This run uses the IHP SG13G2 PDK with a modified .lib file. The gates' delay, capacitance and power values were changed, so the results differ from those of the original IHP SG13G2. The other PDK files (.lef, .gds, wire RC) are unchanged.

`config.mk`:
```
export PLATFORM = ihp-sg13g2
export DESIGN_NAME = shift_seq_unit_flat
export DESIGN_NICKNAME = d
export VERILOG_FILES = /design/src/rtl/shift_seq_pkg.sv /design/src/rtl/shift_seq_if.sv /design/src/rtl/shift_seq_step.sv /design/src/rtl/shift_seq_unit.sv /design/src/flat_wrapper.sv
export SDC_FILE = /design/constraint.sdc
export NUM_CORES = 1
export LEC_CHECK = 0
export BUFFER_PORTS_ARGS = -buffer_cell sg13g2_buf_2
export CAP_MARGIN = 10
export CORE_MARGIN = 22
export CORE_UTILIZATION = 55
export CTS_CLUSTER_DIAMETER = 40
export CTS_CLUSTER_SIZE = 6
export DETAILED_ROUTE_END_ITERATION = 16
export GPL_ROUTABILITY_DRIVEN = 0
export LIB_FILES = /design/modified/sg13g2_stdcell_typ_1p20V_25C.lib
export PLACE_DENSITY = 0.75
export SLEW_MARGIN = 20
export SYNTH_ARGS = -nofsm -noshare
export SYNTH_HDL_FRONTEND = slang
export SYNTH_HIERARCHICAL = 1
export SYNTH_SLANG_ARGS = --single-unit
```
`constraint.sdc`:
```
create_clock -name clk -period 3.6 [get_ports clk]
set_input_delay 0.18 -clock clk [delete_from_list [all_inputs] [get_ports clk]]
set_output_delay 0.18 -clock clk [all_outputs]
set_load 0.05 [all_outputs]
```
`src/rtl/shift_seq_pkg.sv`:
```
// Shared types for the sequential shifter: operation codes and FSM states.
// Used by shift_seq_if, shift_seq_step and shift_seq_unit.
package shift_seq_pkg;

  typedef enum logic [2:0] {
    OP_LSL = 3'b000,
    OP_ASL = 3'b001,
    OP_LSR = 3'b010,
    OP_ASR = 3'b011,
    OP_ROL = 3'b100,
    OP_ROR = 3'b101
  } op_e;

  // Reserved codes pass the operand through unchanged.
  localparam logic [2:0] OP_RSV0 = 3'b110;
  localparam logic [2:0] OP_RSV1 = 3'b111;

  typedef enum logic [1:0] {
    IDLE,
    SHIFT,
    DONE
  } state_e;

endpackage

```
`src/rtl/shift_seq_if.sv`:
```
// Operand/result valid-ready bundle of the sequential shifter.
// Optional out_ovf appears when SHIFT_SEQ_OVF_EN is defined.
interface shift_seq_if
  import shift_seq_pkg::*;
#(
  parameter int WIDTH = 8
) ();
  localparam int SHAMT_W = $clog2(WIDTH);

  logic               in_valid;
  logic               in_ready;
  logic [WIDTH-1:0]   in_data;
  logic [SHAMT_W-1:0] in_shamt;
  logic [2:0]         in_op;
  logic               out_valid;
  logic               out_ready;
  logic [WIDTH-1:0]   out_data;
`ifdef SHIFT_SEQ_OVF_EN
  logic               out_ovf;
`endif

  modport master (
    output in_valid, in_data, in_shamt, in_op, out_ready,
    input  in_ready, out_valid, out_data
`ifdef SHIFT_SEQ_OVF_EN
    , input out_ovf
`endif
  );

  modport slave (
    input  in_valid, in_data, in_shamt, in_op, out_ready,
    output in_ready, out_valid, out_data
`ifdef SHIFT_SEQ_OVF_EN
    , output out_ovf
`endif
  );

endinterface

```
`src/rtl/shift_seq_step.sv`:
```
// One combinational shift step: moves the working value by k bits (0..STEP)
// according to the latched op; fill is the original operand MSB for ASR.
module shift_seq_step
  import shift_seq_pkg::*;
#(
  parameter int WIDTH = 8,
  parameter int KW    = 3
) (
  input  logic [WIDTH-1:0] val,
  input  logic [KW-1:0]    k,
  input  logic [2:0]       op,
  input  logic             fill,
  output logic [WIDTH-1:0] res
);

  logic [WIDTH-1:0] topmask;

  always_comb begin
    topmask = ~({WIDTH{1'b1}} >> k);
    res     = val;
    case (op)
      OP_LSL, OP_ASL: res = val << k;
      OP_LSR:         res = val >> k;
      OP_ASR:         res = (val >> k) | ({WIDTH{fill}} & topmask);
      // A shift by WIDTH yields zero, so k=0 degenerates to a plain copy.
      OP_ROL:         res = (val << k) | (val >> (WIDTH - int'(k)));
      OP_ROR:         res = (val >> k) | (val << (WIDTH - int'(k)));
      OP_RSV0, OP_RSV1: res = val;
      default:        res = val;
    endcase
  end

endmodule

```
`src/rtl/shift_seq_unit.sv`:
```
// Area-lean iterative shifter/rotator, STEP bits per clock, valid/ready in and out.
// Define SHIFT_SEQ_OVF_EN to add the out_ovf overflow flag for LSL/ASL.
module shift_seq_unit
  import shift_seq_pkg::*;
#(
  parameter int WIDTH = 8,
  parameter int STEP  = 1
) (
  input logic      clk,
  input logic      rst,
  shift_seq_if.slave bus
);

  localparam int SHAMT_W = $clog2(WIDTH);
  localparam logic [SHAMT_W-1:0] STEP_K = SHAMT_W'(STEP);

  state_e             state_q, state_d;
  logic [WIDTH-1:0]   work_q, result_q, stepped;
  logic [SHAMT_W-1:0] remain_q, k;
  logic [2:0]         op_q;
  logic               fill_q;
  logic               accept, last;

  assign k      = (remain_q > STEP_K) ? STEP_K : remain_q;
  assign accept = bus.in_valid && (state_q == IDLE);
  assign last   = (state_q == SHIFT) && (remain_q == k);

  shift_seq_step #(
    .WIDTH (WIDTH),
    .KW    (SHAMT_W)
  ) u_step (
    .val  (work_q),
    .k    (k),
    .op   (op_q),
    .fill (fill_q),
    .res  (stepped)
  );

  always_ff @(posedge clk) begin
    if (rst) state_q <= IDLE;
    else     state_q <= state_d;
  end

  always_comb begin
    state_d = state_q;
    case (state_q)
      IDLE:    if (bus.in_valid) state_d = (bus.in_shamt == '0) ? DONE : SHIFT;
      SHIFT:   if (last) state_d = DONE;
      DONE:    if (bus.out_ready) state_d = IDLE;
      default: state_d = IDLE;
    endcase
  end

  always_comb begin
    bus.in_ready  = (state_q == IDLE);
    bus.out_valid = (state_q == DONE);
  end

  // result_q only changes on entry to DONE, so out_data keeps the last result while idle.
  always_ff @(posedge clk) begin
    if (rst) begin
      work_q   <= '0;
      result_q <= '0;
      remain_q <= '0;
      op_q     <= '0;
      fill_q   <= 1'b0;
    end else if (accept) begin
      work_q   <= bus.in_data;
      remain_q <= bus.in_shamt;
      op_q     <= bus.in_op;
      fill_q   <= bus.in_data[WIDTH-1];
      if (bus.in_shamt == '0) result_q <= bus.in_data;
    end else if (state_q == SHIFT) begin
      work_q   <= stepped;
      remain_q <= remain_q - k;
      if (last) result_q <= stepped;
    end
  end

  assign bus.out_data = result_q;

`ifdef SHIFT_SEQ_OVF_EN
  logic [WIDTH-1:0] lmask, amask, atop;
  logic             ovf_d, ovf_q;

  // Overflow is judged on the original operand: bits shifted out (LSL) or a sign change (ASL).
  always_comb begin
    lmask = ~({WIDTH{1'b1}} >> bus.in_shamt);
    amask = ~({WIDTH{1'b1}} >> (int'(bus.in_shamt) + 1));
    atop  = bus.in_data & amask;
    ovf_d = 1'b0;
    case (bus.in_op)
      OP_LSL:  ovf_d = |(bus.in_data & lmask);
      OP_ASL:  ovf_d = (atop != '0) && (atop != amask);
      default: ovf_d = 1'b0;
    endcase
  end

  always_ff @(posedge clk) begin
    if (rst)         ovf_q <= 1'b0;
    else if (accept) ovf_q <= ovf_d;
  end

  assign bus.out_ovf = ovf_q;
`endif

endmodule

```
`src/flat_wrapper.sv`:
```
// flat-port wrapper written by rule: the top's interface ports become plain ports
module shift_seq_unit_flat import shift_seq_pkg::*;
#(
  parameter int WIDTH = 8,
  parameter int STEP  = 1
)
  (clk, rst, bus_in_valid, bus_in_data, bus_in_shamt, bus_in_op, bus_out_ready, bus_in_ready, bus_out_valid, bus_out_data);
  shift_seq_if #(.WIDTH(WIDTH)) bus_i ();
  input logic clk;
  input logic rst;
  input wire logic [$bits(bus_i.in_valid)-1:0] bus_in_valid;
  input wire logic [$bits(bus_i.in_data)-1:0] bus_in_data;
  input wire logic [$bits(bus_i.in_shamt)-1:0] bus_in_shamt;
  input wire logic [$bits(bus_i.in_op)-1:0] bus_in_op;
  input wire logic [$bits(bus_i.out_ready)-1:0] bus_out_ready;
  output wire logic [$bits(bus_i.in_ready)-1:0] bus_in_ready;
  output wire logic [$bits(bus_i.out_valid)-1:0] bus_out_valid;
  output wire logic [$bits(bus_i.out_data)-1:0] bus_out_data;
  assign bus_i.in_valid = bus_in_valid;
  assign bus_i.in_data = bus_in_data;
  assign bus_i.in_shamt = bus_in_shamt;
  assign bus_i.in_op = bus_in_op;
  assign bus_i.out_ready = bus_out_ready;
  assign bus_in_ready = bus_i.in_ready;
  assign bus_out_valid = bus_i.out_valid;
  assign bus_out_data = bus_i.out_data;
  shift_seq_unit #(.WIDTH(WIDTH), .STEP(STEP)) u_core (.clk(clk), .rst(rst), .bus(bus_i));
endmodule
```
`ihp-sg13g2_excerpts/config.mk`:
```
# From ihp-sg13g2/config.mk (excerpt)
# The design's config.mk overrides what is set with ?=.
export DONT_USE_CELLS += \
sg13g2_lgcp_1 \
sg13g2_sighold \
sg13g2_slgcp_1 \
sg13g2_dfrbp_2
export MIN_ROUTING_LAYER    ?= Metal2
export MAX_ROUTING_LAYER    ?= Metal5
```
`ihp-sg13g2_excerpts/tech.lef`:
```
# From ihp-sg13g2/lef/sg13g2_tech.lef (excerpt)
LAYER Metal1
  TYPE ROUTING ;
  DIRECTION HORIZONTAL ;
  PITCH 0.42 ;
  WIDTH 0.16 ;
END Metal1
LAYER Metal2
  TYPE ROUTING ;
  DIRECTION VERTICAL ;
  PITCH 0.48 ;
  WIDTH 0.20 ;
END Metal2
LAYER Metal3
  TYPE ROUTING ;
  DIRECTION HORIZONTAL ;
  PITCH 0.42 ;
  WIDTH 0.20 ;
END Metal3
LAYER Metal4
  TYPE ROUTING ;
  DIRECTION VERTICAL ;
  PITCH 0.48 ;
  WIDTH 0.20 ;
END Metal4
LAYER Metal5
  TYPE ROUTING ;
  DIRECTION HORIZONTAL ;
  PITCH 0.42 ;
  WIDTH 0.20 ;
END Metal5
# From ihp-sg13g2/lef/sg13g2_stdcell.lef (excerpt)
SITE CoreSite
  CLASS CORE ;
  SIZE 0.48 BY 3.78 ;
END CoreSite
```
`ihp-sg13g2_excerpts/setRC.tcl`:
```
# From ihp-sg13g2/setRC.tcl (excerpt)
# Resistance in kohm and capacitance in pF, per um of wire. Final timing uses extracted values instead.
set_layer_rc -layer Metal2 -resistance 2.53519E-03 -capacitance 1.69121E-04
set_layer_rc -layer Metal3 -resistance 1.54329E-03 -capacitance 1.82832E-04
set_layer_rc -layer Metal4 -resistance 6.31424E-04 -capacitance 1.66454E-04
set_layer_rc -layer Metal5 -resistance 6.84051E-04 -capacitance 8.57431E-05
set_wire_rc -signal -resistance 2.07259E-03 -capacitance 1.73072E-04
set_wire_rc -clock -resistance 2.48603E-03 -capacitance 1.44812E-04
```
`ihp-sg13g2_excerpts/modified/cells.lib`:
```
/* Modified .lib (not the original IHP SG13G2 values) */
/* Excerpt of the modified library that the flow read. It holds, for a selection of cell families,
   the type with the most total area after synthesis of run 1. It also covers part of the worst
   setup path after layout of run 1. Delay tables are given for some arcs of that path, cut to the
   rows and columns near its slews and loads. Of an arc's conditions, only those that set its delay
   on the path are kept. Further tables are examples, with their first few index points only. Other
   cells, attributes and tables are omitted. */
/* /design/modified/sg13g2_stdcell_typ_1p20V_25C.lib (modified) */
library (sg13g2_stdcell_typ_1p20V_25C) {
  delay_model : table_lookup;
  capacitive_load_unit (1,pf);
  leakage_power_unit : "1pW";
  time_unit : "1ns";
  voltage_unit : "1V";
  nom_voltage : 1.2;
  power_lut_template (POWER_7x7ds1) {
    variable_1 : input_transition_time;
    variable_2 : total_output_net_capacitance;
  }
  lu_table_template (TIMING_DELAY_7x7ds1) {
    variable_1 : input_net_transition;
    variable_2 : total_output_net_capacitance;
  }
  power_lut_template (passive_POWER_7x1ds1) {
    variable_1 : input_transition_time;
  }
  cell (sg13g2_a21oi_1) {
    area : 9.072;
    cell_leakage_power : 53.8042;
    pin (Y) {
      direction : "output";
      function : "!((A1*A2)+B1)";
      max_capacitance : 0.3;
      internal_power () {
        related_pin : "B1";
        rise_power (POWER_7x7ds1) {
          index_1 ("0.0186, 0.0966");
          index_2 ("0.001, 0.0234");
          values ( \
            "0.0019843, 0.00238021", \
            "0.00193171, 0.00216001" \
          );
        }
      }
    }
    pin (A1) {
      direction : "input";
      capacitance : 0.00340573;
      rise_capacitance : 0.00337409;
      fall_capacitance : 0.00343737;
    }
    pin (A2) {
      direction : "input";
      capacitance : 0.00344592;
      rise_capacitance : 0.00349828;
      fall_capacitance : 0.00339357;
    }
    pin (B1) {
      direction : "input";
      capacitance : 0.00325247;
      rise_capacitance : 0.00333214;
      fall_capacitance : 0.0031728;
    }
  }
  cell (sg13g2_a221oi_1) {
    area : 14.5152;
    pin (Y) {
      direction : "output";
      function : "!((A1*A2)+(B1*B2)+C1)";
      max_capacitance : 0.3;
      timing () {
        related_pin : "A1";
        timing_sense : negative_unate;
        timing_type : combinational;
        when : "(A2 * B1 * !B2 * !C1)";
        cell_rise (TIMING_DELAY_7x7ds1) {
          index_1 ("0.0186, 0.0966");
          index_2 ("0.001, 0.0234, 0.039");
          values ( \
            "0.064074, 0.18441, 0.266953", \
            "0.0810822, 0.20268, 0.285428" \
          );
        }
      }
    }
    pin (A1) {
      direction : "input";
      capacitance : 0.0033522;
      rise_capacitance : 0.00332361;
      fall_capacitance : 0.00338079;
    }
    pin (A2) {
      direction : "input";
      capacitance : 0.00339279;
      rise_capacitance : 0.00344736;
      fall_capacitance : 0.00333823;
    }
    pin (B1) {
      direction : "input";
      capacitance : 0.00330472;
      rise_capacitance : 0.00329532;
      fall_capacitance : 0.00331412;
    }
    pin (B2) {
      direction : "input";
      capacitance : 0.00341327;
      rise_capacitance : 0.00348633;
      fall_capacitance : 0.00334021;
    }
    pin (C1) {
      direction : "input";
      capacitance : 0.00322717;
      rise_capacitance : 0.00331471;
      fall_capacitance : 0.00313963;
    }
  }
  cell (sg13g2_and3_1) {
    area : 12.7008;
    cell_leakage_power : 58.6648;
    pin (X) {
      direction : "output";
      function : "(A*B*C)";
      max_capacitance : 0.3;
      timing () {
        related_pin : "A";
        timing_sense : positive_unate;
        timing_type : combinational;
        cell_rise (TIMING_DELAY_7x7ds1) {
          index_1 ("0.0186, 0.0966, 0.174");
          index_2 ("0.001, 0.0234");
          values ( \
            "0.0934964, 0.172128", \
            "0.126568, 0.205731", \
            "0.150643, 0.231402" \
          );
        }
      }
    }
    pin (A) {
      direction : "input";
      capacitance : 0.00258643;
      rise_capacitance : 0.00257917;
      fall_capacitance : 0.00259369;
    }
    pin (B) {
      direction : "input";
      capacitance : 0.0025647;
      rise_capacitance : 0.00260766;
      fall_capacitance : 0.00252174;
    }
    pin (C) {
      direction : "input";
      capacitance : 0.00257293;
      rise_capacitance : 0.00262814;
      fall_capacitance : 0.00251772;
    }
  }
  cell (sg13g2_buf_1) {
    area : 7.2576;
    cell_leakage_power : 46.3331;
    pin (X) {
      direction : "output";
      function : "A";
      max_capacitance : 0.3;
      timing () {
        related_pin : "A";
        timing_sense : positive_unate;
        timing_type : combinational;
        cell_rise (TIMING_DELAY_7x7ds1) {
          index_1 ("0.0186, 0.0966, 0.174");
          index_2 ("0.001, 0.0234, 0.039, 0.0648, 0.108");
          values ( \
            "0.0293235, 0.0680358, 0.0937457, 0.136183, 0.207072", \
            "0.0489548, 0.0880445, 0.113796, 0.156167, 0.227164", \
            "0.0612349, 0.10076, 0.126462, 0.168905, 0.239807" \
          );
        }
      }
    }
    pin (A) {
      direction : "input";
      capacitance : 0.0026029;
      rise_capacitance : 0.00263664;
      fall_capacitance : 0.00256916;
    }
  }
  cell (sg13g2_dfrbpq_1) {
    area : 48.9888;
    cell_leakage_power : 296.099;
    pin (Q) {
      direction : "output";
      function : "IQ";
      max_capacitance : 0.3;
      timing () {
        related_pin : "CLK";
        timing_sense : non_unate;
        timing_type : rising_edge;
        cell_rise (TIMING_DELAY_7x7ds1) {
          index_1 ("0.0186, 0.0966, 0.174");
          index_2 ("0.001, 0.0234");
          values ( \
            "0.154749, 0.21934", \
            "0.191944, 0.257105", \
            "0.217356, 0.282398" \
          );
        }
      }
    }
    pin (CLK) {
      direction : "input";
      capacitance : 0.00268659;
      rise_capacitance : 0.00288027;
      fall_capacitance : 0.00246063;
      internal_power () {
        rise_power (passive_POWER_7x1ds1) {
          index_1 ("0.0186, 0.0966");
          values ( \
            "0.0167911, 0.016204" \
          );
        }
      }
    }
    pin (D) {
      direction : "input";
      capacitance : 0.00137703;
      rise_capacitance : 0.00136724;
      fall_capacitance : 0.00138683;
    }
    pin (RESET_B) {
      direction : "input";
      capacitance : 0.00493406;
      rise_capacitance : 0.00494369;
      fall_capacitance : 0.00492603;
    }
    ff (IQ,IQN) {
      clear : "RESET_B'";
      clocked_on : "CLK";
      next_state : "D";
    }
  }
  cell (sg13g2_inv_1) {
    area : 5.4432;
    cell_leakage_power : 39.692;
    pin (Y) {
      direction : "output";
      function : "!(A)";
      max_capacitance : 0.3;
      timing () {
        related_pin : "A";
        timing_sense : negative_unate;
        timing_type : combinational;
        cell_rise (TIMING_DELAY_7x7ds1) {
          index_1 ("0.0186, 0.0966");
          index_2 ("0.001, 0.0234");
          values ( \
            "0.0215929, 0.0891417", \
            "0.0418251, 0.133748" \
          );
        }
      }
    }
    pin (A) {
      direction : "input";
      capacitance : 0.00338359;
      rise_capacitance : 0.00344466;
      fall_capacitance : 0.00332254;
    }
  }
  cell (sg13g2_mux2_1) {
    area : 18.144;
    cell_leakage_power : 98.5356;
    pin (X) {
      direction : "output";
      function : "(!S*A0)+(S*A1)";
      max_capacitance : 0.3;
      timing () {
        related_pin : "A0";
        timing_sense : positive_unate;
        timing_type : combinational;
        cell_rise (TIMING_DELAY_7x7ds1) {
          index_1 ("0.0186, 0.0966, 0.174");
          index_2 ("0.001, 0.0234");
          values ( \
            "0.0730967, 0.138437", \
            "0.105955, 0.171603", \
            "0.128315, 0.194789" \
          );
        }
      }
      internal_power () {
        related_pin : "S";
        rise_power (POWER_7x7ds1) {
          index_1 ("0.0186, 0.0966, 0.174");
          index_2 ("0.001, 0.0234, 0.039");
          values ( \
            "0.0129798, 0.013524, 0.0135634", \
            "0.0128492, 0.0133658, 0.0134493", \
            "0.0128045, 0.01322, 0.0133081" \
          );
        }
      }
    }
    pin (A0) {
      direction : "input";
      capacitance : 0.00325324;
      rise_capacitance : 0.00330292;
      fall_capacitance : 0.00320355;
    }
    pin (A1) {
      direction : "input";
      capacitance : 0.00337499;
      rise_capacitance : 0.00342447;
      fall_capacitance : 0.00332551;
    }
    pin (S) {
      direction : "input";
      capacitance : 0.00590886;
      rise_capacitance : 0.00596301;
      fall_capacitance : 0.00585472;
    }
  }
  cell (sg13g2_nand2_1) {
    area : 7.2576;
    cell_leakage_power : 30.8733;
    pin (Y) {
      direction : "output";
      function : "!(A*B)";
      max_capacitance : 0.3;
    }
    pin (A) {
      direction : "input";
      capacitance : 0.00242418;
      rise_capacitance : 0.00245922;
      fall_capacitance : 0.00238914;
    }
    pin (B) {
      direction : "input";
      capacitance : 0.00250162;
      rise_capacitance : 0.00260067;
      fall_capacitance : 0.00240257;
    }
  }
  cell (sg13g2_nand3_1) {
    area : 9.072;
    pin (Y) {
      direction : "output";
      function : "!(A*B*C)";
      max_capacitance : 0.3;
      timing () {
        related_pin : "C";
        timing_sense : negative_unate;
        timing_type : combinational;
        cell_fall (TIMING_DELAY_7x7ds1) {
          index_1 ("0.0186, 0.0966, 0.174");
          index_2 ("0.001, 0.0234, 0.039");
          values ( \
            "0.0360052, 0.121283, 0.179829", \
            "0.0522225, 0.140971, 0.19983", \
            "0.0629301, 0.157615, 0.21725" \
          );
        }
      }
    }
    pin (A) {
      direction : "input";
      capacitance : 0.00241901;
      rise_capacitance : 0.00244922;
      fall_capacitance : 0.00238879;
    }
    pin (B) {
      direction : "input";
      capacitance : 0.00252797;
      rise_capacitance : 0.00261652;
      fall_capacitance : 0.00243942;
    }
    pin (C) {
      direction : "input";
      capacitance : 0.0025025;
      rise_capacitance : 0.00260421;
      fall_capacitance : 0.0024008;
    }
  }
  cell (sg13g2_nor2_1) {
    area : 7.2576;
    cell_leakage_power : 59.7049;
    pin (Y) {
      direction : "output";
      function : "!(A+B)";
      max_capacitance : 0.3;
      timing () {
        related_pin : "A";
        timing_sense : negative_unate;
        timing_type : combinational;
        cell_rise (TIMING_DELAY_7x7ds1) {
          index_1 ("0.0186, 0.0966, 0.174");
          index_2 ("0.001, 0.0234");
          values ( \
            "0.0260077, 0.107209", \
            "0.0406786, 0.126505", \
            "0.0486502, 0.143342" \
          );
        }
      }
    }
    pin (A) {
      direction : "input";
      capacitance : 0.00374004;
      rise_capacitance : 0.00370498;
      fall_capacitance : 0.00377509;
    }
    pin (B) {
      direction : "input";
      capacitance : 0.00359044;
      rise_capacitance : 0.00368111;
      fall_capacitance : 0.00349977;
    }
  }
  cell (sg13g2_o21ai_1) {
    area : 9.072;
    cell_leakage_power : 93.7136;
    pin (Y) {
      direction : "output";
      function : "!((A1+A2)*B1)";
      max_capacitance : 0.3;
      timing () {
        related_pin : "B1";
        timing_sense : negative_unate;
        timing_type : combinational;
        when : "(!A1 * A2)";
        cell_fall (TIMING_DELAY_7x7ds1) {
          index_1 ("0.0186, 0.0966");
          index_2 ("0.001, 0.0234");
          values ( \
            "0.0323645, 0.132946", \
            "0.0543978, 0.174799" \
          );
        }
      }
    }
    pin (A1) {
      direction : "input";
      capacitance : 0.0028321;
      rise_capacitance : 0.00290991;
      fall_capacitance : 0.00275429;
    }
    pin (A2) {
      direction : "input";
      capacitance : 0.0028061;
      rise_capacitance : 0.00296313;
      fall_capacitance : 0.00264907;
    }
    pin (B1) {
      direction : "input";
      capacitance : 0.00269609;
      rise_capacitance : 0.00277168;
      fall_capacitance : 0.0026205;
    }
  }
  cell (sg13g2_or2_1) {
    area : 9.072;
    cell_leakage_power : 56.2985;
    pin (X) {
      direction : "output";
      function : "(A+B)";
      max_capacitance : 0.3;
      timing () {
        related_pin : "B";
        timing_sense : positive_unate;
        timing_type : combinational;
        cell_rise (TIMING_DELAY_7x7ds1) {
          index_1 ("0.0186, 0.0966");
          index_2 ("0.001, 0.0234");
          values ( \
            "0.0396649, 0.0895402", \
            "0.0656371, 0.116042" \
          );
        }
      }
    }
    pin (A) {
      direction : "input";
      capacitance : 0.00264156;
      rise_capacitance : 0.00263145;
      fall_capacitance : 0.00265166;
    }
    pin (B) {
      direction : "input";
      capacitance : 0.00245792;
      rise_capacitance : 0.00251339;
      fall_capacitance : 0.00240244;
    }
  }
  cell (sg13g2_tiehi) {
    area : 7.2576;
    cell_leakage_power : 26.1297;
    pin (L_HI) {
      direction : "output";
      function : "1";
    }
  }
  cell (sg13g2_xor2_1) {
    area : 14.5152;
    cell_leakage_power : 99.8012;
    pin (X) {
      direction : "output";
      function : "(A^B)";
      max_capacitance : 0.3;
      timing () {
        related_pin : "A";
        timing_sense : non_unate;
        timing_type : combinational;
        cell_rise (TIMING_DELAY_7x7ds1) {
          index_1 ("0.0186, 0.0966");
          index_2 ("0.001, 0.0234, 0.039");
          values ( \
            "0.0534408, 0.173507, 0.25574", \
            "0.079479, 0.203628, 0.286129" \
          );
        }
      }
    }
    pin (A) {
      direction : "input";
      capacitance : 0.0053431;
      rise_capacitance : 0.00540669;
      fall_capacitance : 0.0052795;
    }
    pin (B) {
      direction : "input";
      capacitance : 0.00477612;
      rise_capacitance : 0.0048516;
      fall_capacitance : 0.00470064;
    }
  }
}
```
(results with the modified .lib)
# Use of the excerpt's cells after synthesis of run 1
# synth_cell_usage
cell	count	total_area_um2
dfrbpq_1	25	1224.7
mux2_1	20	362.9
a21oi_1	36	326.6
o21ai_1	32	290.3
a221oi_1	17	246.8
nand2_1	29	210.5
nor2_1	23	166.9
and3_1	13	165.1
nand3_1	14	127.0
buf_1	15	108.9
or2_1	7	63.5
inv_1	10	54.4
xor2_1	1	14.5
tiehi	1	7.3
types not in the excerpt (21)	81	1013.9
total	324	4383.3

# Worst setup path after layout of run 1, arc by arc
# Loads are pin plus wire capacitance. Wire resistance can move a delay away from a plain table lookup.
# layout_launch
kind	reg2reg
launch_clock_arrival_ns	0.1113
# layout_path_arcs
cell	pins	edges	wire_delay_in_ns	input_transition_ns	fanout	load_cap_pF	cell_delay_ns	t_out_ns
dfrbpq_1	CLK -> Q	rise -> rise	0.0000	0.0276	4	0.0172	0.2058	0.3171
or2_1	B -> X	rise -> rise	0.0002	0.0771	4	0.0213	0.1045	0.4218
or2_1	B -> X	rise -> rise	0.0002	0.0714	2	0.0111	0.0798	0.5018
buf_1	A -> X	rise -> rise	0.0001	0.0416	8	0.0484	0.1144	0.6164
buf_1	A -> X	rise -> rise	0.0014	0.1193	6	0.0384	0.1164	0.7342
buf_1	A -> X	rise -> rise	0.0001	0.0956	8	0.0371	0.1102	0.8446
buf_1	A -> X	rise -> rise	0.0003	0.0924	8	0.0343	0.1048	0.9496
or3_1	C -> X	rise -> rise	0.0005	0.0859	5	0.0274	0.1257	1.0759
nand3_1	C -> Y	rise -> fall	0.0006	0.0890	3	0.0167	0.1125	1.1890
a221oi_1	B1 -> Y	fall -> rise	0.0002	0.1010	1	0.0054	0.0983	1.2874
o21ai_1	B1 -> Y	rise -> fall	0.0001	0.0810	1	0.0033	0.0621	1.3496
nand4_1	A -> Y	fall -> rise	0.0000	0.0479	1	0.0114	0.0435	1.3931
a21oi_1	A1 -> Y	rise -> fall	0.0002	0.0446	2	0.0127	0.0605	1.4538
a221oi_1	A1 -> Y	fall -> rise	0.0001	0.0552	1	0.0059	0.0986	1.5526
# layout_capture
t_arrival_ns	1.5526
required_ns	3.5779
slack_ns	2.0253

(results with the modified .lib)
==> results of run 1 <==
[per-layer routing]
layer	part of all wire, %	wire length (um)	up-vias
Metal1	-	-	1314
Metal5	0.019	2	-
Metal3	44	4630	132
Metal2	51	5310	1232
Metal4	4.9	513	2
[power by group through the flow]
stage	sequential (uW)	clock (uW)	combinational, uW
5_1_grt	652	171	336
2_1_floorplan	665	0	247
4_1_cts	650	163	303
3_3_place_gp	653	0	299
3_5_place_dp	654	0	302
6_report	650	161	315
[synth_stat cells, drive strengths merged]
cell type | instances | area (um2)
a21oi | 37 | 341
o21ai | 32 | 290
inv | 10 | 54.4
nand2 | 31 | 232
a22oi | 8 | 86.8
and3 | 13 | 165
dfrbpq | 25 | 1220
nand2b | 7 | 63.5
tiehi | 1 | 7.26
and4 | 2 | 29.0
tielo | 1 | 7.26
mux4 | 3 | 114
or3 | 1 | 12.7
nor2b | 11 | 99.8
nand4 | 5 | 54.4
nand3 | 14 | 127
mux2 | 22 | 403
a21o | 4 | 50.8
nand3b | 3 | 38.1
nor4 | 2 | 21.8
a221oi | 17 | 247
nor3 | 11 | 99.8
xor2 | 1 | 14.5
nor2 | 25 | 189
and2 | 8 | 72.6
buf | 23 | 274
or2 | 7 | 63.5
[stage by stage]
stage | hold slack (ps) | util, % | setup WS [ps] | area (um2) | std cells
final | 178 | 63.3 | 2030 | 4890 | 396
after global routing | 175 | 63.3 | 1890 | 4890 | 396
after CTS | 176 | 63.3 | 2060 | 4890 | 396
after detailed placement | 274 | 62.0 | 2070 | 4790 | 388
after global placement | 277 | 62.0 | 2130 | 4790 | 388
after floorplan | 226 | - | 2460 | 4640 | 359
[worst register-to-register path: stages, from the launching register on]
cell      delay, ps
dfrbpq_1        210
or2_1           100
or2_1            80
buf_1           110
buf_1           120
buf_1           110
buf_1           110
or3_1           130
nand3_1         110
a221oi_1        100
o21ai_1          60
nand4_1          40
a21oi_1          60
a221oi_1        100
[layout make-up]
cell class	count	share of cell area [%]
Timing Repair Buffer	52	8.72
Multi-Input combinational cell	264	57.6
Sequential cell	25	25.0
Clock buffer	8	2.04
Tie cell	37	5.49
Inverter	10	1.11
[cell usage in the layout (no fill, tap or decap)]
master / netlist / final
a21o_1: 4 / 4
a21oi_1: 36 / 36
a21oi_2: 1 / 1
a221oi_1: 17 / 17
a22oi_1: 8 / 8
and2_1: 8 / 8
and3_1: 13 / 13
and4_1: 2 / 2
buf_1: 15 / 25
buf_2: 4 / 30
buf_4: 1 / 5
dfrbpq_1: 25 / 25
inv_1: 10 / 10
mux2_1: 20 / 20
mux2_2: 2 / 2
mux4_1: 3 / 3
nand2_1: 29 / 29
nand2_2: 2 / 2
nand2b_1: 7 / 7
nand3_1: 14 / 14
nand3b_1: 3 / 3
nand4_1: 5 / 5
nor2_1: 23 / 23
nor2_2: 2 / 2
nor2b_1: 11 / 11
nor3_1: 11 / 11
nor4_1: 2 / 2
o21ai_1: 32 / 32
or2_1: 7 / 7
or3_1: 1 / 1
tiehi: 1 / 25
tielo: 1 / 12
xor2_1: 1 / 1
[sequential cells by signal, indices dropped and copies added, names as in the netlist]
signal / flops
u_core/bus.out_data: 8
u_core/work_q: 8
u_core/op_q: 3
u_core/remain_q: 3
u_core/state_q: 2
u_core/fill_q: 1
[kinds of logic (layout without fill, tap and decap cells)]
| group | Yosys count | count (layout) | synth area share, % |
|---|---|---|---|
| other | 2 | 37 | 0.331 |
| multiplexers | 25 | 25 | 11.8 |
| XOR/XNOR | 1 | 1 | 0.331 |
| AND/OR/NAND/NOR | 140 | 140 | 28.9 |
| AO/OA/AOI/OAI | 98 | 98 | 23.2 |
| flip-flops | 25 | 25 | 27.9 |
| buffers and inverters | 33 | 70 | 7.49 |
[worst paths after layout]
path / slack (ps) / cells after the start / to
setup / recovery: 2030 / 13 / u_core/bus.out_data[1]
hold / removal: 180 / 3 / u_core/op_q[0]
setup reg to reg: 2030 / 13 / u_core/bus.out_data[1]
hold reg to reg: 290 / 2 / u_core/bus.out_data[6]
==> impl_metrics.py, run 1 <==
metrics = {
    "worst_setup_path": {
        "cpLargestDelayFamily": "simple AND/OR/NAND/NOR gates",
        "critical_path_required_ps": 3580,
        "critPathSlowestCell": "dfrbpq_1",
        "path_common_cell": "buf_1",
        "startpoint": "u_core/remain_q[2]",
        "startpoint_type": "register",
        "crit_fanout": 8,
        "cp-end-kind": "register",
        "setup.worst_path.class": "register to register",
        "timing.critical_path.cells": "or2_1 > or2_1 > buf_1 > buf_1 > buf_1 > buf_1 > or3_1 > nand3_1 > a221oi_1 > o21ai_1 > nand4_1 > a21oi_1 > a221oi_1",
        "worstReg2RegStart": "u_core/remain_q[2]",
        "critical_path.n_buffers_inverters": 4,
        "cpPeakStageDelay_ps": 210,
        "timing.critical_path.arrival_ps": 1550,
    },
    "clock_tree": {
        "tritoncts": "built",
        "cts.sinks": 25,
        "cts_buffers": 5,
        "cts-root-buf": "buf_4",
        "cts_htree_levels": 2,
        "clk_transition_reported_paths_ps": 30,
        "count_of_instances_resized_after_the_clock_tree_is_built": 0,
        "insertion_delay_ps": 110,
        "post_cts.repair.setup_buffers": 0,
        "ctsLongestPathBuffers": 2,
        "cts_hold_buf": 0,
    },
    "timing": {
        "fin_skew_ps": 2.20,
        "relSlewSlack_pct": 91.1,
        "unrepaired_setup_endpoints_after_global_routing": "no",
        "worst-slew-pin-transition_ps": 223,
        "fin_setup_tns_ps": 0,
        "fin_crit_ps": 1570,
        "setup_viol_count_final": 0,
        "finalHoldViolations": 0,
        "max_fanout_violation_count": 0,
        "max_freq_ghz": 0.635,
        "period_utilization_pct": 43.7,
        "report.final.slew_viol_count": 0,
    },
    "global_routing": {
        "globalRoutemetal2Util_pct": 20.7,
        "gr-usage-all-layers_pct": 8.06,
        "metal3_resource_use_gr_pct": 12.5,
        "number_of_antenna_violations_at_the_first_check_in_global_routing": 0,
        "grt_first_pass_wirelength_mm": 16.4,
        "via_count_of_the_first_global_routing_pass": 2549,
        "grt_max_degree": 29,
        "top_usage_layer": "Metal2",
        "grt.overflow.total": 0,
        "globalRoutemetal4Util_pct": 0.0792,
    },
    "flow_run": {
        "timing.max_cap.violations": 0,
    },
    "logic_synthesis": {
        "synth-warning-count": 5,
        "mappedNetlistArea_mm2": 0.00438,
        "mapped_cells": 324,
        "synth.ff_latch_count": 25,
        "postSynthAreaPerCell_um2": 13.5,
        "synth_cell_types": 35,
        "synth_sequential_area_ratio_pct": 27.9,
    },
    "drt": {
        "wl_per_cell_um": 26.4,
        "firstDrtPassIters": 4,
        "drt_iter0_drc": 292,
        "drtAntennaViolNets": 0,
        "viasPerCell": 6.77,
        "route.detailed.drc": 0,
        "via_count": 2680,
        "drt_wl_total_mm": 10.4,
    },
    "final_layout": {
        "final_nets": 413,
        "num-fill-cells": 423,
        "register_cell_area_after_layout_mm2": 0.00122,
        "final_layout_size_suffix_gt1_share_pct": 10.6,
        "antenna_cells": 0,
        "areaGrowthSynthToFinish_pct": 11.5,
        "area_of_the_multi_input_gates_mm2": 0.00282,
    },
    "floorplan": {
        "placeableCoreArea_mm2": 0.00772,
        "die_w_um": 133,
        "dieArea_mm2": 0.0178,
        "taps": 0,
        "effective_utilization_at_floorplan_pct": 56.8,
        "pin_count": 28,
        "die_height_um": 133,
        "floorplan.rows": 23,
    },
    "pwr": {
        "switchingPower_uw": 257,
        "combPwrFrac_pct": 28.0,
        "power.density_mw_per_mm2": 230,
        "fin_total_pwr_uw": 1130,
        "share_of_power_burned_in_registers_pct": 57.7,
        "leakage_uw": 0.0919,
        "power.share.clock_pct": 14.3,
        "vdd_ir_drop_max_mv": 2.21,
        "intPower_uw": 869,
        "swShare_pct": 22.8,
    },
    "hold_path": {
        "worstHoldStart": "bus_in_op[0]",
        "hp-class": "input port to register",
    },
    "place": {
        "place_hpwl_mm": 8.22,
        "io_buffers": 27,
    },
    "run_status": {
        "outcome": "finished, final reports clean",
    },
}
Note: power is estimated with default switching activity, not from simulation.
==> run 2, diff against run 1 <==
--- a/config.mk
+++ b/config.mk
@@ -14,7 +14,7 @@
 export DETAILED_ROUTE_END_ITERATION = 16
 export GPL_ROUTABILITY_DRIVEN = 0
 export LIB_FILES = /design/modified/sg13g2_stdcell_typ_1p20V_25C.lib
-export PLACE_DENSITY = 0.75
+export PLACE_DENSITY = 0.78
 export SLEW_MARGIN = 20
 export SYNTH_ARGS = -nofsm -noshare
 export SYNTH_HDL_FRONTEND = slang
==> constraint.sdc (replaced) <==
create_clock -name clk -period 1.4 [get_ports clk]
set_input_delay 0.07 -clock clk [delete_from_list [all_inputs] [get_ports clk]]
set_output_delay 0.07 -clock clk [all_outputs]
set_load 0.05 [all_outputs]
(results with the modified .lib)
==> run 2 against run 1 <==
Effect of this change: clock skew is essentially flat; critical path type unchanged; final cell count is 0.76% higher; fmax increased by 18%.
==> impl_metrics.py, run 2 (same netlist as run 1, synthesis figures left out) <==
metrics = {
    "run_status": {
        "outcome": "finished, final reports clean",
    },
    "pwr": {
        "switchingPower_uw": 652,
        "intPower_uw": 2250,
        "swShare_pct": 22.5,
        "share_of_power_burned_in_registers_pct": 57.4,
        "fin_total_pwr_uw": 2900,
        "vdd_ir_drop_max_mv": 4.84,
        "power.density_mw_per_mm2": 590,
        "leakage_uw": 0.0894,
        "power.share.clock_pct": 14.4,
        "combPwrFrac_pct": 28.1,
    },
    "floorplan": {
        "placeableCoreArea_mm2": 0.00772,
        "pin_count": 28,
        "die_w_um": 133,
        "dieArea_mm2": 0.0178,
        "floorplan.rows": 23,
        "taps": 0,
        "effective_utilization_at_floorplan_pct": 56.8,
        "die_height_um": 133,
    },
    "worst_setup_path": {
        "critical_path.n_buffers_inverters": 2,
        "critPathSlowestCell": "dfrbpq_1",
        "setup.worst_path.class": "register to register",
        "timing.critical_path.arrival_ps": 1330,
        "cpPeakStageDelay_ps": 210,
        "timing.critical_path.cells": "or2_1 > or2_2 > buf_2 > buf_1 > mux2_2 > mux2_1 > a221oi_1 > nand3_1 > a21oi_1 > a221oi_1",
        "path_common_cell": "a221oi_1",
        "cpLargestDelayFamily": "multiplexers",
        "startpoint_type": "register",
        "cp-end-kind": "register",
        "critical_path_required_ps": 1390,
        "crit_fanout": 8,
    },
    "drt": {
        "route.detailed.drc": 0,
        "wl_per_cell_um": 25.1,
        "drtAntennaViolNets": 0,
        "viasPerCell": 6.79,
        "drt_wl_total_mm": 10.0,
        "via_count": 2709,
        "firstDrtPassIters": 4,
        "drt_iter0_drc": 252,
    },
    "place": {
        "dpl-instance-area_mm2": 0.00479,
        "dp_cells": 388,
        "place_hpwl_mm": 7.88,
        "io_buffers": 27,
    },
    "final_layout": {
        "layout.core_utilization_pct": 63.7,
        "leading_cell_type_in_the_layout_fill_and_taps_excluded": "a21oi_1",
        "final_nets": 416,
        "antenna_cells": 0,
        "layout.cells.most_common_list": "a21oi_1, o21ai_1, buf_2",
        "finalNonFillerCells": 399,
        "final_layout_size_suffix_gt1_share_pct": 11.0,
        "design_area_mm2": 0.00492,
        "areaGrowthSynthToFinish_pct": 12.1,
    },
    "clock_tree": {
        "cts.sinks": 25,
        "cts-root-buf": "buf_4",
        "tritoncts": "built",
        "cts_htree_levels": 2,
        "cts_buffers": 5,
        "clk_transition_reported_paths_ps": 30,
        "ctsLongestPathBuffers": 2,
        "insertion_delay_ps": 110,
    },
    "global_routing": {
        "metal3_resource_use_gr_pct": 11.5,
        "gr-usage-all-layers_pct": 7.65,
        "number_of_antenna_violations_at_the_first_check_in_global_routing": 0,
        "globalRoutemetal4Util_pct": 0.211,
        "grt.overflow.total": 0,
        "grt_max_degree": 29,
        "top_usage_layer": "Metal2",
        "via_count_of_the_first_global_routing_pass": 2491,
        "grt_first_pass_wirelength_mm": 15.7,
        "globalRoutemetal2Util_pct": 20.0,
    },
    "timing": {
        "fin_setup_tns_ps": 0,
        "worst-slew-pin-transition_ps": 208,
        "fin_crit_ps": 1340,
        "finalHoldViolations": 0,
        "max_fanout_violation_count": 0,
        "period_utilization_pct": 95.5,
        "setup_viol_count_final": 0,
        "unrepaired_setup_endpoints_after_global_routing": "no",
        "report.final.slew_viol_count": 0,
        "fin_skew_ps": 2.69,
        "max_freq_ghz": 0.748,
        "relSlewSlack_pct": 91.7,
    },
    "hold_path": {
        "hp-class": "input port to register",
    },
    "flow_run": {
        "timing.max_cap.violations": 0,
    },
}
==> run 2: power groups by stage <==
stage | Clock [uW] | Sequential, uW | Combinational (uW)
after floorplan | 0 | 1710 | 636
after global placement | 0 | 1670 | 768
final | 418 | 1670 | 816
after global routing | 443 | 1670 | 872
after detailed placement | 0 | 1680 | 779
after CTS | 421 | 1670 | 782
==> run 2: cell type report <==
class                   instances  area, um2
fillers                       440       2810
clock buffers                   8       99.8
flip-flops and latches         25       1220
multi-input cells             264       2820
tie cells                      37        269
inverters                      10       54.4
repair buffers                 55        450
==> run 2: worst register-to-register path, stage delays in order (launching register included) <==
cell	delay, ps
dfrbpq_1	210
or2_1	110
or2_2	110
buf_2	90
buf_1	90
mux2_2	200
mux2_1	120
a221oi_1	80
nand3_1	90
a21oi_1	70
a221oi_1	50
==> run 2: final timing paths <==
check,from,end,slack [ps],cells after the start
max,u_core/remain_q[1],u_core/bus.out_data[3],60,10
max reg2reg,u_core/remain_q[1],u_core/bus.out_data[3],60,10
min,bus_in_op[0],u_core/op_q[0],70,3
min reg2reg,u_core/op_q[2],u_core/op_q[2],270,2
==> run 2: per-layer routing <==
metal | vias to the layer above | routed length [um]
Metal3 | 152 | 4280
Metal5 | - | 56
Metal2 | 1229 | 4920
Metal1 | 1316 | -
Metal4 | 12 | 755
==> run 2: timing repair <==
action	4_1_cts	5_1_grt
resized for setup	0	1
hold buffers	0	0
setup buffers	0	3
endpoints found under the setup margin	0	8
==> run 2: through the flow <==
| step | setup slack, ps | hold slack (ps) |
|---|---|---|
| floorplan | 262 | 116 |
| global placement | 98.1 | 182 |
| detailed placement | 33.0 | 185 |
| CTS | 11.0 | 65.4 |
| global route | 7.59 | 62.4 |
| finish | 62.5 | 68.1 |
==> run 3, diff against run 2 <==
--- a/config.mk
+++ b/config.mk
@@ -14,6 +14,7 @@
 export DETAILED_ROUTE_END_ITERATION = 16
 export GPL_ROUTABILITY_DRIVEN = 0
 export LIB_FILES = /design/modified/sg13g2_stdcell_typ_1p20V_25C.lib
+export MAX_ROUTING_LAYER = Metal4
 export PLACE_DENSITY = 0.78
 export SLEW_MARGIN = 20
 export SYNTH_ARGS = -nofsm -noshare
(results with the modified .lib)
==> run 3 against run 2 <==
Effect of this change: clock-buffer cell count is the same; highest routed layer is now Metal4; critical endpoint unchanged; sequential cell count unchanged; non-clock buffer count stayed put; critical path type unchanged; sequential power hardly changed; clock skew is essentially flat; final area unchanged; register-to-register slack about the same; critical path depth did not move; worst hold slack better by 1.5 ps.
==> impl_metrics.py, run 3 (same netlist as run 1, synthesis figures left out) <==
metrics = {
    "run_status": {
        "outcome": "finished, final reports clean",
    },
    "final_layout": {
        "final_layout_size_suffix_gt1_share_pct": 11.0,
        "antenna_cells": 0,
        "areaGrowthSynthToFinish_pct": 12.1,
        "layout.cells.most_common_list": "a21oi_1, o21ai_1, buf_2",
        "leading_cell_type_in_the_layout_fill_and_taps_excluded": "a21oi_1",
        "finalNonFillerCells": 399,
        "final_nets": 416,
    },
    "clock_tree": {
        "cts.sinks": 25,
        "cts-root-buf": "buf_4",
        "cts_hold_buf": 0,
        "tritoncts": "built",
        "cts_buffers": 5,
        "clk_transition_reported_paths_ps": 30,
        "insertion_delay_ps": 110,
        "cts_htree_levels": 2,
        "ctsLongestPathBuffers": 2,
    },
    "hold_path": {
        "timing.hold.worst_endpoint": "u_core/op_q[0]",
        "hold-path-cell-count": 3,
        "worstHoldStart": "bus_in_op[0]",
        "hp-class": "input port to register",
    },
    "global_routing": {
        "via_count_of_the_first_global_routing_pass": 2501,
        "grt_first_pass_wirelength_mm": 15.7,
        "gr-usage-all-layers_pct": 10.6,
        "grt.overflow.total": 0,
        "grt_max_degree": 29,
        "number_of_antenna_violations_at_the_first_check_in_global_routing": 0,
    },
    "timing": {
        "fin_crit_ps": 1350,
        "relSlewSlack_pct": 91.7,
        "fin_skew_ps": 2.77,
        "worst-slew-pin-transition_ps": 209,
        "fin_setup_tns_ps": 0,
        "hold_slack_ps": 69.6,
        "report.final.slew_viol_count": 0,
        "unrepaired_setup_endpoints_after_global_routing": "no",
        "setup_viol_count_final": 0,
        "max_fanout_violation_count": 0,
        "period_utilization_pct": 96.1,
        "finalHoldViolations": 0,
        "max_freq_ghz": 0.743,
    },
    "drt": {
        "drt_iter0_drc": 238,
        "drtAntennaViolNets": 0,
        "viasPerCell": 6.75,
        "drt_wl_total_mm": 9.97,
        "route.detailed.drc": 0,
        "metal3WireLength_mm": 4.34,
        "via_count": 2695,
        "firstDrtPassIters": 4,
        "wl_metal4_um": 852,
        "dr.max_layer_used": "Metal4",
        "wl_per_cell_um": 25.0,
        "wl_metal2_mm": 4.78,
    },
    "worst_setup_path": {
        "r2r_setup_slack_ps": 50,
        "timing.critical_path.arrival_ps": 1340,
        "crit_fanout": 8,
        "r2r_end": "u_core/bus.out_data[3]",
        "startpoint_type": "register",
        "reg2regPathDepth": 10,
        "cp-end-kind": "register",
        "critical_path_required_ps": 1390,
        "setup.worst_path.class": "register to register",
        "worstReg2RegStart": "u_core/remain_q[1]",
    },
    "pwr": {
        "vdd_ir_drop_max_mv": 4.83,
        "leakage_uw": 0.0894,
        "fin_total_pwr_uw": 2900,
        "power.density_mw_per_mm2": 590,
    },
    "floorplan": {
        "floorplan.rows": 23,
        "pin_count": 28,
        "die_height_um": 133,
        "placeableCoreArea_mm2": 0.00772,
        "die_w_um": 133,
        "dieArea_mm2": 0.0178,
        "taps": 0,
        "effective_utilization_at_floorplan_pct": 56.8,
    },
    "place": {
        "place_hpwl_mm": 7.88,
        "dp_cells": 388,
        "io_buffers": 27,
    },
    "flow_run": {
        "timing.max_cap.violations": 0,
    },
}
## run 3: cell counts in the layout (fill, tap and decap cells not counted)
Identical to the previous run, type by type.
## run 3: final cells by class
class | count | area [um2]
multi-input cells | 264 | 2820
fillers | 440 | 2810
flip-flops and latches | 25 | 1220
repair buffers | 55 | 450
inverters | 10 | 54.4
tie cells | 37 | 269
clock buffers | 8 | 99.8
## run 3: per-layer routing
metal	GRT usage [%]	vias up
Metal4	0.211	0
Metal5	-	-
Metal1	-	1318
Metal3	11.5	166
Metal2	20.0	1211
## run 3: stage by stage
step           instance area [um2]  worst slack [ps]  util [%]
6_report                      4920              54.8      63.7
3_3_place_gp                  4790              98.1      62.1
2_1_floorplan                 4640               262         -
4_1_cts                       4890              11.0      63.4
5_1_grt                       4920              7.11      63.7
3_5_place_dp                  4790              33.0      62.1
## run 3: worst max path at each step
stage / cells after the start / slack (ps) / endpoint / from
after floorplan: 10 / 260 / u_core/bus.out_data[7] / u_core/remain_q[1]
after global placement: 10 / 100 / u_core/bus.out_data[3] / u_core/remain_q[1]
after detailed placement: 10 / 30 / u_core/bus.out_data[3] / u_core/remain_q[1]
after CTS: 10 / 10 / u_core/bus.out_data[3] / u_core/remain_q[1]
after global routing: 10 / 7 / u_core/bus.out_data[3] / u_core/remain_q[1]
final: 10 / 50 / u_core/bus.out_data[3] / u_core/remain_q[1]
## run 3: critical path, cell delays in order, from the launching register on
cell and delay [ps]:
dfrbpq_1 210, or2_1 110, or2_2 110, buf_2 90, buf_1 90, mux2_2 200
mux2_1 120, a221oi_1 90, nand3_1 100, a21oi_1 70, a221oi_1 50
## run 3: what timing repair did
| action | 4_1_cts | 5_1_grt |
|---|---|---|
| setup endpoints to repair | 0 | 8 |
| gates resized for setup | 0 | 1 |
| setup buffers | 0 | 3 |
| endpoints found under the hold margin | 0 | 0 |
## run 3: report_power, final
group	total, uW	internal [uW]	switching (uW)
Sequential	1670	1620	49.6
Clock	416	255	161
Combinational	818	377	441
